### src/rtl/axi_4_slv_regbank.sv
// ---------------------------------------------------------------------------
// axi_4_slv_regbank
//   AXI4-Lite slave register bank. It holds C_NUM_REGS registers, each
//   C_DATA_WIDTH bits wide. The write address and write data channels are
//   accepted independently into one-entry holding buffers. A write commits
//   one edge after both buffers are full, and the write response is held
//   until the master accepts it. Reads are fully concurrent with writes.
//   Registers flagged in C_RO_MASK are read-only. A read of one of them
//   returns the matching slice of USR_RO_DATA, and a write to one gets
//   SLVERR. An index at or beyond C_NUM_REGS gets DECERR.
//
// Ports
//   S_AXI_ACLK          : sole clock, rising edge
//   S_AXI_ARESET        : synchronous, active-high reset
//   S_AXI_AW*           : write address channel (AWPROT ignored)
//   S_AXI_W*            : write data channel with byte strobes
//   S_AXI_B*            : write response channel
//   S_AXI_AR*           : read address channel (ARPROT ignored)
//   S_AXI_R*            : read data channel
//   USR_REG_DATA        : flattened RW register contents (RO slots read 0)
//   USR_RO_DATA         : values returned for read-only registers
//   USR_WR_PULSE        : one-cycle strobe per register on an OKAY commit
// ---------------------------------------------------------------------------
module axi_4_slv_regbank #(
    parameter int                    C_DATA_WIDTH = 32,
    parameter int                    C_ADDR_WIDTH = 8,
    parameter int                    C_NUM_REGS   = 8,
    parameter logic [C_NUM_REGS-1:0] C_RO_MASK    = '0
) (
    input  logic                               S_AXI_ACLK,
    input  logic                               S_AXI_ARESET,
    input  logic                               S_AXI_AWVALID,
    output logic                               S_AXI_AWREADY,
    input  logic [C_ADDR_WIDTH-1:0]            S_AXI_AWADDR,
    input  logic [2:0]                         S_AXI_AWPROT,
    input  logic                               S_AXI_WVALID,
    output logic                               S_AXI_WREADY,
    input  logic [C_DATA_WIDTH-1:0]            S_AXI_WDATA,
    input  logic [C_DATA_WIDTH/8-1:0]          S_AXI_WSTRB,
    output logic                               S_AXI_BVALID,
    input  logic                               S_AXI_BREADY,
    output logic [1:0]                         S_AXI_BRESP,
    input  logic                               S_AXI_ARVALID,
    output logic                               S_AXI_ARREADY,
    input  logic [C_ADDR_WIDTH-1:0]            S_AXI_ARADDR,
    input  logic [2:0]                         S_AXI_ARPROT,
    output logic                               S_AXI_RVALID,
    input  logic                               S_AXI_RREADY,
    output logic [C_DATA_WIDTH-1:0]            S_AXI_RDATA,
    output logic [1:0]                         S_AXI_RRESP,
    output logic [C_NUM_REGS*C_DATA_WIDTH-1:0] USR_REG_DATA,
    input  logic [C_NUM_REGS*C_DATA_WIDTH-1:0] USR_RO_DATA,
    output logic [C_NUM_REGS-1:0]              USR_WR_PULSE
);

    localparam int C_ADDR_LSB = $clog2(C_DATA_WIDTH / 8);
    localparam int STRB_W     = C_DATA_WIDTH / 8;
    localparam int IDX_W      = C_ADDR_WIDTH - C_ADDR_LSB;

    localparam logic [1:0] RESP_OKAY   = 2'b00;
    localparam logic [1:0] RESP_SLVERR = 2'b10;
    localparam logic [1:0] RESP_DECERR = 2'b11;

    // Merge new write data into the old register value, byte by byte.
    function automatic logic [C_DATA_WIDTH-1:0] apply_strb(
        input logic [C_DATA_WIDTH-1:0] old_val,
        input logic [C_DATA_WIDTH-1:0] new_val,
        input logic [STRB_W-1:0]       strb
    );
        logic [C_DATA_WIDTH-1:0] merged;
        merged = old_val;
        for (int b = 0; b < STRB_W; b++) begin
            if (strb[b]) begin
                merged[b*8 +: 8] = new_val[b*8 +: 8];
            end else begin
                merged[b*8 +: 8] = old_val[b*8 +: 8];
            end
        end
        return merged;
    endfunction

    // Register storage and channel state
    logic [C_DATA_WIDTH-1:0] regs_r [C_NUM_REGS];
    logic                    aw_full_r;
    logic [IDX_W-1:0]        aw_idx_r;
    logic                    w_full_r;
    logic [C_DATA_WIDTH-1:0] w_data_r;
    logic [STRB_W-1:0]       w_strb_r;
    logic                    awready_r;
    logic                    wready_r;
    logic                    bvalid_r;
    logic [1:0]              bresp_r;
    logic                    arready_r;
    logic                    rvalid_r;
    logic [C_DATA_WIDTH-1:0] rdata_r;
    logic [1:0]              rresp_r;
    logic [C_NUM_REGS-1:0]   wr_pulse_r;

    // Combinational decode / next-state
    logic                    aw_hs_s;
    logic                    w_hs_s;
    logic                    ar_hs_s;
    logic                    commit_s;
    logic [IDX_W-1:0]        ar_idx_s;
    logic [C_NUM_REGS-1:0]   wr_sel_s;
    logic [C_NUM_REGS-1:0]   rd_sel_s;
    logic [C_NUM_REGS-1:0]   wr_en_s;
    logic [1:0]              wr_resp_s;
    logic [C_DATA_WIDTH-1:0] rd_data_s;
    logic [1:0]              rd_resp_s;
    logic                    aw_full_n_s;
    logic                    w_full_n_s;
    logic                    bvalid_n_s;
    logic                    rvalid_n_s;

    // Protection bits and sub-word address bits carry no meaning here.
    logic unused_s;
    assign unused_s = ^{S_AXI_AWPROT, S_AXI_ARPROT,
                        S_AXI_AWADDR[C_ADDR_LSB-1:0], S_AXI_ARADDR[C_ADDR_LSB-1:0]};

    assign aw_hs_s  = S_AXI_AWVALID & awready_r;
    assign w_hs_s   = S_AXI_WVALID  & wready_r;
    assign ar_hs_s  = S_AXI_ARVALID & arready_r;
    // Commit uses the registered full flags, so it lands one edge after the last handshake.
    assign commit_s = aw_full_r & w_full_r;
    assign ar_idx_s = S_AXI_ARADDR[C_ADDR_WIDTH-1:C_ADDR_LSB];

    // Decode the buffered write index into a one-hot register select.
    always_comb begin
        wr_sel_s = '0;
        for (int i = 0; i < C_NUM_REGS; i++) begin
            if (aw_idx_r == IDX_W'(i)) begin
                wr_sel_s[i] = 1'b1;
            end else begin
                wr_sel_s[i] = 1'b0;
            end
        end
    end

    // Classify the pending write and build the per-register write enables.
    always_comb begin
        wr_resp_s = RESP_OKAY;
        if (wr_sel_s == '0) begin
            wr_resp_s = RESP_DECERR;
        end else if ((wr_sel_s & C_RO_MASK) != '0) begin
            wr_resp_s = RESP_SLVERR;
        end else begin
            wr_resp_s = RESP_OKAY;
        end
        // An all-zero select (out of range) or an RO hit yields no enable.
        wr_en_s = wr_sel_s & ~C_RO_MASK & {C_NUM_REGS{commit_s}};
    end

    // Decode the read index and select the returned word from the pre-commit state.
    always_comb begin
        rd_sel_s  = '0;
        rd_data_s = '0;
        rd_resp_s = RESP_DECERR;
        for (int i = 0; i < C_NUM_REGS; i++) begin
            if (ar_idx_s == IDX_W'(i)) begin
                rd_sel_s[i] = 1'b1;
                rd_resp_s   = RESP_OKAY;
                if (C_RO_MASK[i]) begin
                    rd_data_s = USR_RO_DATA[i*C_DATA_WIDTH +: C_DATA_WIDTH];
                end else begin
                    rd_data_s = regs_r[i];
                end
            end else begin
                rd_sel_s[i] = 1'b0;
            end
        end
    end

    // Channel next-state: buffers fill on handshake and drain together on commit.
    always_comb begin
        aw_full_n_s = aw_full_r;
        w_full_n_s  = w_full_r;
        bvalid_n_s  = bvalid_r;
        rvalid_n_s  = rvalid_r;
        if (commit_s) begin
            aw_full_n_s = 1'b0;
            w_full_n_s  = 1'b0;
            bvalid_n_s  = 1'b1;
        end else begin
            aw_full_n_s = aw_full_r | aw_hs_s;
            w_full_n_s  = w_full_r  | w_hs_s;
            bvalid_n_s  = bvalid_r  & ~S_AXI_BREADY;
        end
        if (ar_hs_s) begin
            rvalid_n_s = 1'b1;
        end else begin
            rvalid_n_s = rvalid_r & ~S_AXI_RREADY;
        end
    end

    // Channel control registers; readies are registered from the next state.
    always_ff @(posedge S_AXI_ACLK) begin
        if (S_AXI_ARESET) begin
            aw_full_r  <= 1'b0;
            aw_idx_r   <= '0;
            w_full_r   <= 1'b0;
            w_data_r   <= '0;
            w_strb_r   <= '0;
            awready_r  <= 1'b0;
            wready_r   <= 1'b0;
            bvalid_r   <= 1'b0;
            bresp_r    <= 2'b00;
            arready_r  <= 1'b0;
            rvalid_r   <= 1'b0;
            rdata_r    <= '0;
            rresp_r    <= 2'b00;
            wr_pulse_r <= '0;
        end else begin
            aw_full_r  <= aw_full_n_s;
            w_full_r   <= w_full_n_s;
            bvalid_r   <= bvalid_n_s;
            rvalid_r   <= rvalid_n_s;
            awready_r  <= ~aw_full_n_s & ~bvalid_n_s;
            wready_r   <= ~w_full_n_s  & ~bvalid_n_s;
            arready_r  <= ~rvalid_n_s;
            wr_pulse_r <= wr_en_s;
            if (aw_hs_s) begin
                aw_idx_r <= S_AXI_AWADDR[C_ADDR_WIDTH-1:C_ADDR_LSB];
            end
            if (w_hs_s) begin
                w_data_r <= S_AXI_WDATA;
                w_strb_r <= S_AXI_WSTRB;
            end
            if (commit_s) begin
                bresp_r <= wr_resp_s;
            end
            if (ar_hs_s) begin
                rdata_r <= rd_data_s;
                rresp_r <= rd_resp_s;
            end
        end
    end

    // Register array update on an OKAY commit.
    always_ff @(posedge S_AXI_ACLK) begin
        if (S_AXI_ARESET) begin
            for (int i = 0; i < C_NUM_REGS; i++) begin
                regs_r[i] <= '0;
            end
        end else begin
            for (int i = 0; i < C_NUM_REGS; i++) begin
                if (wr_en_s[i]) begin
                    regs_r[i] <= apply_strb(regs_r[i], w_data_r, w_strb_r);
                end
            end
        end
    end

    // Flatten storage for the user side; read-only slots always show zero.
    for (genvar g = 0; g < C_NUM_REGS; g++) begin : g_usr_out
        assign USR_REG_DATA[g*C_DATA_WIDTH +: C_DATA_WIDTH] =
            C_RO_MASK[g] ? {C_DATA_WIDTH{1'b0}} : regs_r[g];
    end

    assign S_AXI_AWREADY = awready_r;
    assign S_AXI_WREADY  = wready_r;
    assign S_AXI_BVALID  = bvalid_r;
    assign S_AXI_BRESP   = bresp_r;
    assign S_AXI_ARREADY = arready_r;
    assign S_AXI_RVALID  = rvalid_r;
    assign S_AXI_RDATA   = rdata_r;
    assign S_AXI_RRESP   = rresp_r;
    assign USR_WR_PULSE  = wr_pulse_r;

endmodule

### config.mk
export PLATFORM = asap7
export DESIGN_NAME = axi_4_slv_regbank
export DESIGN_NICKNAME = d
export VERILOG_FILES = /design/src/rtl/axi_4_slv_regbank.sv
export SDC_FILE = /design/constraint.sdc
export NUM_CORES = 1
export LEC_CHECK = 0
export ABC_AREA = 1
export BUFFER_PORTS_ARGS = -buffer_cell BUFx2_ASAP7_75t_R
export CAP_MARGIN = 20
export CORE_MARGIN = 1.2
export CORE_UTILIZATION = 41
export CORNER = TC
export DETAILED_ROUTE_END_ITERATION = 6
export GPL_TIMING_DRIVEN = 0
export PLACE_DENSITY_LB_ADDON = 0.2
export SYNTH_ARGS = -nofsm -noshare
export SYNTH_HDL_FRONTEND = slang
export SYNTH_SLANG_ARGS = --single-unit
### constraint.sdc
# times in ps, capacitances in fF
create_clock -name S_AXI_ACLK -period 270 [get_ports S_AXI_ACLK]
set_input_delay 54 -clock S_AXI_ACLK [delete_from_list [all_inputs] [get_ports S_AXI_ACLK]]
set_output_delay 54 -clock S_AXI_ACLK [all_outputs]
set_load 2 [all_outputs]
==> results of run 1 <==
[state kept, by name (all words and copies together), names as in the netlist]
| signal | cells |
|---|---|
| S_AXI_BVALID | 1 |
| USR_WR_PULSE | 8 |
| S_AXI_WREADY | 1 |
| aw_idx_r | 6 |
| w_data_r | 32 |
| aw_full_r | 1 |
| S_AXI_RRESP | 1 |
| S_AXI_AWREADY | 1 |
| S_AXI_RDATA | 32 |
| w_full_r | 1 |
| S_AXI_ARREADY | 1 |
| regs_r | 256 |
| S_AXI_RVALID | 1 |
| S_AXI_BRESP | 1 |
| w_strb_r | 4 |
[kinds of logic (layout without fill, tap and decap cells)]
| group | after synthesis | after routing | share of synthesized area |
|---|---|---|---|
| AND/OR/NAND/NOR | 723 | 724 | 0.308 |
| buffers and inverters | 529 | 1023 | 0.107 |
| AO/OA/AOI/OAI | 469 | 469 | 0.201 |
| flip-flops | 347 | 347 | 0.384 |
[metal layers]
layer,track usage,wire length (µm)
M2,0.318,3360
M3,0.292,4500
M4,0.0485,1210
M7,0,0
M6,0,0
M5,0.0222,264
[power breakdown]
part | internal [mW] | switching (mW) | total (mW) | leakage [nW]
Clock | 0.691 | 0.558 | 1.25 | 13.9
Combinational | 0.202 | 0.352 | 0.554 | 204
Sequential | 1.61 | 0.0464 | 1.65 | 76.8
[worst max path at each step]
stage               cells after the start                startpoint  slack, ps                      endpoint
floorplan                               7  aw_idx_r[5]$_SDFFE_PP0P_          9   regs_r[1][78]$_SDFFCE_PP0P_
CTS                                     6  w_strb_r[0]$_SDFFE_PP0P_        0.3   regs_r[1][96]$_SDFFCE_PP0P_
detailed placement                      9           S_AXI_ARADDR[5]        -70  S_AXI_RDATA[18]$_SDFFE_PP0P_
global placement                        9           S_AXI_ARADDR[5]        -69  S_AXI_RDATA[18]$_SDFFE_PP0P_
global route                            9  aw_idx_r[1]$_SDFFE_PP0P_         -8  regs_r[1][117]$_SDFFCE_PP0P_
finish                                  6  aw_idx_r[0]$_SDFFE_PP0P_         -5   regs_r[0][54]$_SDFFCE_PN0P_
[per-stage QoR]
stage	TNS, ps	area (µm²)	hold WS (ps)	setup slack (ps)	std cells
finish	-36.0	317	3.85	-4.57	2796
global placement	-7469	296	51.1	-69.5	2659
CTS	0	314	0.841	0.312	2781
global route	-201	317	0.596	-8.03	2796
detailed placement	-8017	296	51.6	-69.9	2659
floorplan	0	263	50.1	8.95	2068
[layout make-up]
type,instances,area (µm²)
inverters,397,17.6
plain buffers,124,11.7
repair buffers,466,35.2
flip-flops and latches,347,101
fillers,3417,317
clock inverters,2,0.146
clock buffers,34,8.89
multi-input cells,1193,136
well taps,233,6.79
[critical path, delay by kind of cell (launching register included)]
| kind | cells | cell delay [ps] |
|---|---|---|
| flops | 1 | 63 |
| buf+inv | 2 | 67 |
| compound gates | 1 | 9 |
| simple gates | 3 | 106 |
[layout by cell type, fill, tap and decap left out, types with 7 or more instances in the layout]
| cell | instances |
|---|---|
| DFFHQNx1 | 346 |
| NAND2x1 | 151 |
| OR3x1 | 97 |
| OAI21x1 | 236 |
| AOI211x1 | 18 |
| AOI21x1 | 70 |
| OR4x1 | 7 |
| NOR2x2 | 12 |
| BUFx2 | 497 |
| INVx2 | 8 |
| NAND3x1 | 206 |
| BUFx16f | 18 |
| INVx1 | 385 |
| OA21x2 | 80 |
| OR2x2 | 7 |
| NOR2x1 | 137 |
| BUFx4f | 12 |
| AO21x1 | 52 |
| BUFx3 | 59 |
| NOR3x1 | 23 |
| NAND2x2 | 25 |
| AND3x1 | 45 |
| BUFx6f | 21 |
[timing repair]
action | CTS | global route
pin swaps | 13 | 11
cloned | 0 | 2
setup buffers | 25 | 10
endpoints found under the setup margin | 258 | 181
resized for setup | 60 | 50
hold buffers | 66 | 6
endpoints found under the hold margin | 47 | 6
==> results.toml, run 1 <==
[clock_network]
clockBufferDepth = 3
htree_levels = 1
cts_tree = "done"
ctsRootBufferMaster = "BUFx8"
cts_buffers = 20
clkTransAtPathRegs_ps = 20
clkLatencyLatePin_ps = 93
cts.sinks = 347

[power]
ir_drop_mv = 5.53
p_leak_nw = 294
power.total_mw = 3.46
power.density_nw_per_um2 = 10900

[worst_setup_path]
crit_fanout = 10
crit_chain = "INVx2, AND3x2, NAND2x2, BUFx2, OR3x1, OAI21x1"
setup.worst_path.end_class = "flip-flop"
r2r-end = "regs_r[0][54]$_SDFFCE_PN0P_"
slowest_stage = "DFFHQNx1"
crit_type = "flip-flop to flip-flop"
worst-r2r-cell-count = 6
rrSetupSlack_ps = -5
arrival_ps = 347
cp.required_ps = 343
slowest_delay_ps = 63
regToRegStartpoint = "aw_idx_r[0]$_SDFFE_PP0P_"
start_kind = "flip-flop"

[floorplanning]
die_h_um = 27.7
dieArea_um2 = 770
die_x_um = 27.7
io_pins = 626
start_util = 0.415
coreArea_um2 = 635
row_count = 93

[synthesis]
synth_top_area_frac = 0.384
ys_ff_latch = 347
synth_area_leaders = "DFFHQNx1, NAND3x1, OAI21x1"
ys.flop_type = "DFFHQNx1"
netlist_instances = 2068
synth_cell_types = 29
yosysTopAreaCell = "DFFHQNx1"
synthArstFlopShare = 0
syn-num-nets = 2389
netlist_area_um2 = 263
ys_seq_area_frac = 0.384
ys_warn_count = 1
syn_avg_cell_area_um2 = 0.127
synth.most_common_cell = "INVx1"
yosys-top-cells-count = "INVx1, DFFHQNx1, OAI21x1, NAND3x1, NAND2x1"

[routing]
num_vias = 21200
drt_first_pass_iters = 5
postRouteAntennaNets = 0
remaining_drc_errors = 0
wl_per_cell_um = 3.34
routed_wl_um = 9340
drt_iter0_drc = 311
viasPerCell = 7.58

[sta]
hold_viol = 0
setup_viol = 16
drv_slew = 0
fin_skew_ps = 11.0
relSlewSlack = 0.614
layout_setup_ws_ps = -4.57
grt_setup_unrepaired = "true"
min_period_ps = 275
worst_pin_slew_ps = 124
layout_worst_path_cycle_share = 1.02
max_freq_mhz = 3640

[grt]
grt_pass1_vias = 18400
grt_util_all_layers = 0.140
grt_max_degree = 24
gr-total-overflow = 0
grt_pass1_wl_um = 12600

[place]
hpwl_um = 7130
place_congestion = 0.617
portBuffers = 358

[hold_path]
hold_class = "input port to flip-flop"
hold_start = "S_AXI_WDATA[2]"
hold_end = "w_data_r[2]$_SDFFE_PP0P_"
hold_depth = 3

[layout]
drive_gt1_frac = 0.307
final_util = 0.500
syn_to_final_growth_pct = 20.4
num-nets-final = 2870
n_antenna_cell = 0

[run]
drv_cap = 0

[status]
failed_checks = "setup timing"
outcome = "finished with violations"
Note: power is estimated with default switching activity, not from simulation.
==> run 2, diff against run 1 <==
CORE_MARGIN = 1   (was 1.2)
CORE_UTILIZATION = 40   (was 41)
RECOVER_POWER = 25   (was not set)
==> run 2 against run 1 <==
Effect of this change:
- the flow still finishes with violations (setup timing)
- setup slack worse by 0.99 ps
- cell count rose by 0.32%
- first-iteration DRC count fell by 13%
- maximum frequency shrank 0.36%
- worst hold slack lost 0.31 ps
- clock power fell by 11%
- total power down 3.9%
- routed wire length increased by 0.27%
- count of clock-buffer cells in the layout fell by 3
- utilization shrank 1.2 points
- highest routed layer unchanged
==> results.toml, run 2 (same netlist as run 1, synthesis figures left out) <==
[layout]
final_cell_mix = "BUFx2, INVx1, DFFHQNx1"
final_common_cell = "BUFx2"
syn_to_final_growth_pct = 20.2
num-nets-final = 2878
nFillCells = 3557
largest_register_ffs = 256
finalNonFillerCells = 2805
multi_input_area_um2 = 136
regArea_um2 = 101
n_antenna_cell = 0
drive_gt1_frac = 0.307
final_util = 0.487
top_register = "regs_r"

[sta]
grt_setup_unrepaired = "true"
hold_viol = 0
layout_worst_path_cycle_share = 1.02
fin_skew_ps = 10.2
setup_viol = 75
relSlewSlack = 0.614
layout_setup_ws_ps = -5.55
max_freq_mhz = 3630
drv_slew = 0
worst_pin_slew_ps = 123
min_period_ps = 276

[worst_setup_path]
crit_fanout = 10
arrival_ps = 349
slowest_stage = "DFFHQNx1"
slowest_delay_ps = 62
start_kind = "flip-flop"
crit_chain = "BUFx3, AND3x4, NAND2x1, BUFx3, BUFx3, OR3x1, OAI21x1"
cp.required_ps = 343
setup.worst_path.end_class = "flip-flop"
cp_common_cell = "BUFx3"
rrSetupSlack_ps = -6
crit_family = "simple AND/OR/NAND/NOR gates"
crit_type = "flip-flop to flip-flop"
path_buf_inv = 3

[routing]
num_vias = 21100
viasPerCell = 7.53
remaining_drc_errors = 0
drt_first_pass_iters = 4
routed_wl_um = 9370
drt_iter0_drc = 271
postRouteAntennaNets = 0
wl_per_cell_um = 3.34

[clock_network]
ctsRootBufferMaster = "BUFx8"
cts_tree = "done"
cts.sinks = 347
clockBufferDepth = 3
clkTransAtPathRegs_ps = 19
clkLatencyLatePin_ps = 94
htree_levels = 1
cts_buffers = 21

[hold_path]
hold_class = "input port to flip-flop"

[floorplanning]
coreArea_um2 = 650
dieArea_um2 = 765
start_util = 0.406
die_h_um = 27.7
io_pins = 626
die_x_um = 27.7
row_count = 94

[run]
drv_cap = 0

[grt]
gr-total-overflow = 0
grt_pass1_wl_um = 12600
grt_util_all_layers = 0.142
grt_max_degree = 22
grt_pass1_vias = 18400

[status]
failed_checks = "setup timing"
outcome = "finished with violations"

[place]
portBuffers = 358
dp_cells = 2662
place_congestion = 0.610
hpwl_um = 7120

[power]
p_leak_nw = 293
ir_drop_mv = 4.34
power.density_nw_per_um2 = 10500
power.total_mw = 3.32
==> run 2: cell types whose count changed in the layout (fill, tap and decap cells not counted), moves of 2 or more <==
cell / change
BUFx3: -4
AO21x2: -2
BUFx6f: +4
INVx1: +3
INVx2: -2
BUFx24: -2
BUFx2: +10
AO21x1: +2
BUFx10: -5
==> run 2: what timing repair did <==
action,in CTS,in global routing
endpoints found under the hold margin,47,9
pin swaps,13,7
gates cloned,0,5
setup buffers,28,10
gates resized for setup,57,61
hold buffers,64,9
endpoints found under the setup margin,255,204
==> run 2: final cells by class <==
type | instances | area share
plain buffers | 124 | 0.0370
clock buffers | 31 | 0.0230
clock inverters | 4 | 0.000921
inverters | 397 | 0.0554
multi-input cells | 1193 | 0.429
flip-flops and latches | 347 | 0.320
well taps | 236 | 0.0217
repair buffers | 473 | 0.114
==> run 2: worst min-delay path, cell delays in order <==
cell	delay [ps]
BUFx2	15
BUFx2	19
OA21x2	23
==> run 2: per-stage QoR <==
step                      instance area, µm²  worst slack (ps)  hold slack [ps]  TNS [ps]
after CTS                                313             -1.02            0.867     -4.19
after global placement                   296             -69.7             51.1     -7589
after detailed placement                 296             -72.5             51.6     -7990
final                                    317             -5.55             3.55      -172
after floorplan                          263              8.95             50.1         0
after global routing                     317             -10.6            0.114      -527
==> run 2: power by group <==
group | switching (mW) | internal (mW) | total [mW]
logic | 0.354 | 0.204 | 0.559
clock network | 0.550 | 0.558 | 1.11
registers | 0.0463 | 1.61 | 1.66
total | 0.950 | 2.37 | 3.32
==> run 2: worst paths after layout <==
check,from,end,depth (start not counted)
worst max-delay path,aw_idx_r[3]$_SDFFE_PP0P_,regs_r[1][54]$_SDFFCE_PN0P_,7
worst min-delay path,S_AXI_WSTRB[1],w_strb_r[1]$_SDFFE_PP0P_,3
worst max register to register,aw_idx_r[3]$_SDFFE_PP0P_,regs_r[1][54]$_SDFFCE_PN0P_,7
worst min register to register,regs_r[1][90]$_SDFFCE_PP0P_,regs_r[1][90]$_SDFFCE_PP0P_,1
==> run 2: layer usage <==
metal	routed length [µm]	GRT usage	vias to the layer above
M7	0	0	-
M6	0	0	0
M5	363	0.0326	0
M4	1110	0.0453	340
M3	4500	0.293	1603
M2	3400	0.318	11600
M1	-	-	7550
==> run 3, diff against run 2 <==
SETUP_SLACK_MARGIN = 30.0   (was not set)
==> run 3 against run 2 <==
Effect of this change:
- the run now ends clean
- flip-flop and latch count is the same
- critical path type unchanged
- clock power increased by 12%
- setup slack gained 12 ps
- sequential power hardly changed
==> results.toml, run 3 (same netlist as run 1, synthesis figures left out) <==
[status]
outcome = "completed"

[clock_network]
ctsRootBufferMaster = "BUFx8"
clkTransAtPathRegs_ps = 21
htree_levels = 1
cts_tree = "done"
cts.sinks = 347
clkLatencyLatePin_ps = 96
clockBufferDepth = 3
cts_buffers = 20

[sta]
worst_pin_slew_ps = 111
layout_worst_path_cycle_share = 0.978
layout_setup_ws_ps = 6.03
setup_viol = 0
tns_ps = 0
hold_viol = 0
fin_skew_ps = 12.6
hold_ws_ps = 3.19
drv_slew = 0
max_freq_mhz = 3790
relSlewSlack = 0.652
grt_setup_unrepaired = "true"
min_period_ps = 264

[floorplanning]
die_x_um = 27.7
start_util = 0.406
coreArea_um2 = 650
io_pins = 626
dieArea_um2 = 765
row_count = 94
die_h_um = 27.7

[grt]
gr-total-overflow = 0
grt_max_degree = 24
grt_util_all_layers = 0.145
grt_pass1_vias = 18600
grt_pass1_wl_um = 12900

[worst_setup_path]
crit_type = "flip-flop to flip-flop"
start_kind = "flip-flop"
cp.required_ps = 344
crit_chain = "NOR2x2, AND3x4, AOI21x1, BUFx6f, NOR2x2, BUFx6f, NAND2x2, OAI21x1"
slowest_delay_ps = 63
path_buf_inv = 2
setup.worst_path.end_class = "flip-flop"
crit_fanout = 5
arrival_ps = 338
crit_family = "simple AND/OR/NAND/NOR gates"
slowest_stage = "DFFHQNx1"

[layout]
largest_register_ffs = 256
final_util = 0.536
fin_area_um2 = 348
multi_input_area_um2 = 137
syn_to_final_growth_pct = 32.1
final_cell_mix = "BUFx2, DFFHQNx1, BUFx3"
drive_gt1_frac = 0.406
num-nets-final = 3081
final_common_cell = "BUFx2"
top_register = "regs_r"
regArea_um2 = 101
finalNonFillerCells = 3010
nFillCells = 3531
n_antenna_cell = 0

[routing]
viasPerCell = 7.44
postRouteAntennaNets = 0
drt_first_pass_iters = 6
num_vias = 22400
wl_per_cell_um = 3.22
drt_iter0_drc = 308
routed_wl_um = 9700
remaining_drc_errors = 0

[power]
p_switching_mw = 0.986
ir_drop_mv = 5.08
switching_share = 0.282
power.total_mw = 3.50
p_leak_nw = 374
clockPowerShare = 0.354
p_seq_frac = 0.473
power.density_nw_per_um2 = 10100
p_comb_frac = 0.173
p_int_mw = 2.51

[run]
drv_cap = 0

[place]
portBuffers = 358
place_congestion = 0.605
hpwl_um = 7140
pre_cts_ws_ps = -59.6
dpl-instance-area_um2 = 298
dp_cells = 2662

[hold_path]
hold_class = "input port to flip-flop"
## run 3: worst paths after layout
| path | startpoint | to | slack [ps] | depth (start not counted) |
|---|---|---|---|---|
| worst min register to register | regs_r[1][35]$_SDFFCE_PN0P_ | regs_r[1][35]$_SDFFCE_PN0P_ | 51 | 1 |
| worst max register to register | aw_full_r$_SDFF_PP0_ | regs_r[1][93]$_SDFFCE_PP0P_ | 6 | 8 |
| worst min-delay path | S_AXI_WDATA[7] | w_data_r[7]$_SDFFE_PP0P_ | 3 | 3 |
| worst max-delay path | aw_full_r$_SDFF_PP0_ | regs_r[1][93]$_SDFFCE_PP0P_ | 6 | 8 |
## run 3: area by class of cell
type | instances | share of cell area
clock buffer | 33 | 0.0247
inverter | 397 | 0.0554
buffer | 132 | 0.0443
timing repair buffer | 669 | 0.171
sequential | 347 | 0.291
multi-input combinational | 1193 | 0.393
clock inverter | 3 | 0.000628
tap | 236 | 0.0198
## run 3: metal layers
metal | wire length (µm) | GRT usage | up-vias | share of wire
M1 | - | - | 7958 | -
M2 | 3440 | 0.332 | 12400 | 0.35
M3 | 4680 | 0.297 | 1735 | 0.48
M4 | 1310 | 0.0500 | 304 | 0.13
M5 | 266 | 0.0249 | 0 | 0.027
M6 | 0 | 0 | 0 | 0
M7 | 0 | 0 | - | 0
## run 3: timing repair
action | 4_1_cts | 5_1_grt
endpoints found under the hold margin | 47 | 3
cloned | 8 | 0
resized for setup | 183 | 300
endpoints found under the setup margin | 587 | 617
setup buffers | 45 | 188
pin swaps | 21 | 5
hold buffers | 68 | 3
## run 3: worst reg2reg max path, stage by stage (launching register included)
cell and delay [ps]:
DFFHQNx1 63, NOR2x2 23, AND3x4 39, AOI21x1 15, BUFx6f 25, NOR2x2 26, BUFx6f 34, NAND2x2 11
OAI21x1 9
## run 3: power groups by stage
stage / sequential [mW] / clock (mW) / combinational [mW]
2_1_floorplan: 1.70 / 0 / 0.367
3_3_place_gp: 1.71 / 0 / 0.508
3_5_place_dp: 1.71 / 0 / 0.511
4_1_cts: 1.66 / 1.23 / 0.566
5_1_grt: 1.66 / 1.27 / 0.622
6_report: 1.66 / 1.24 / 0.605
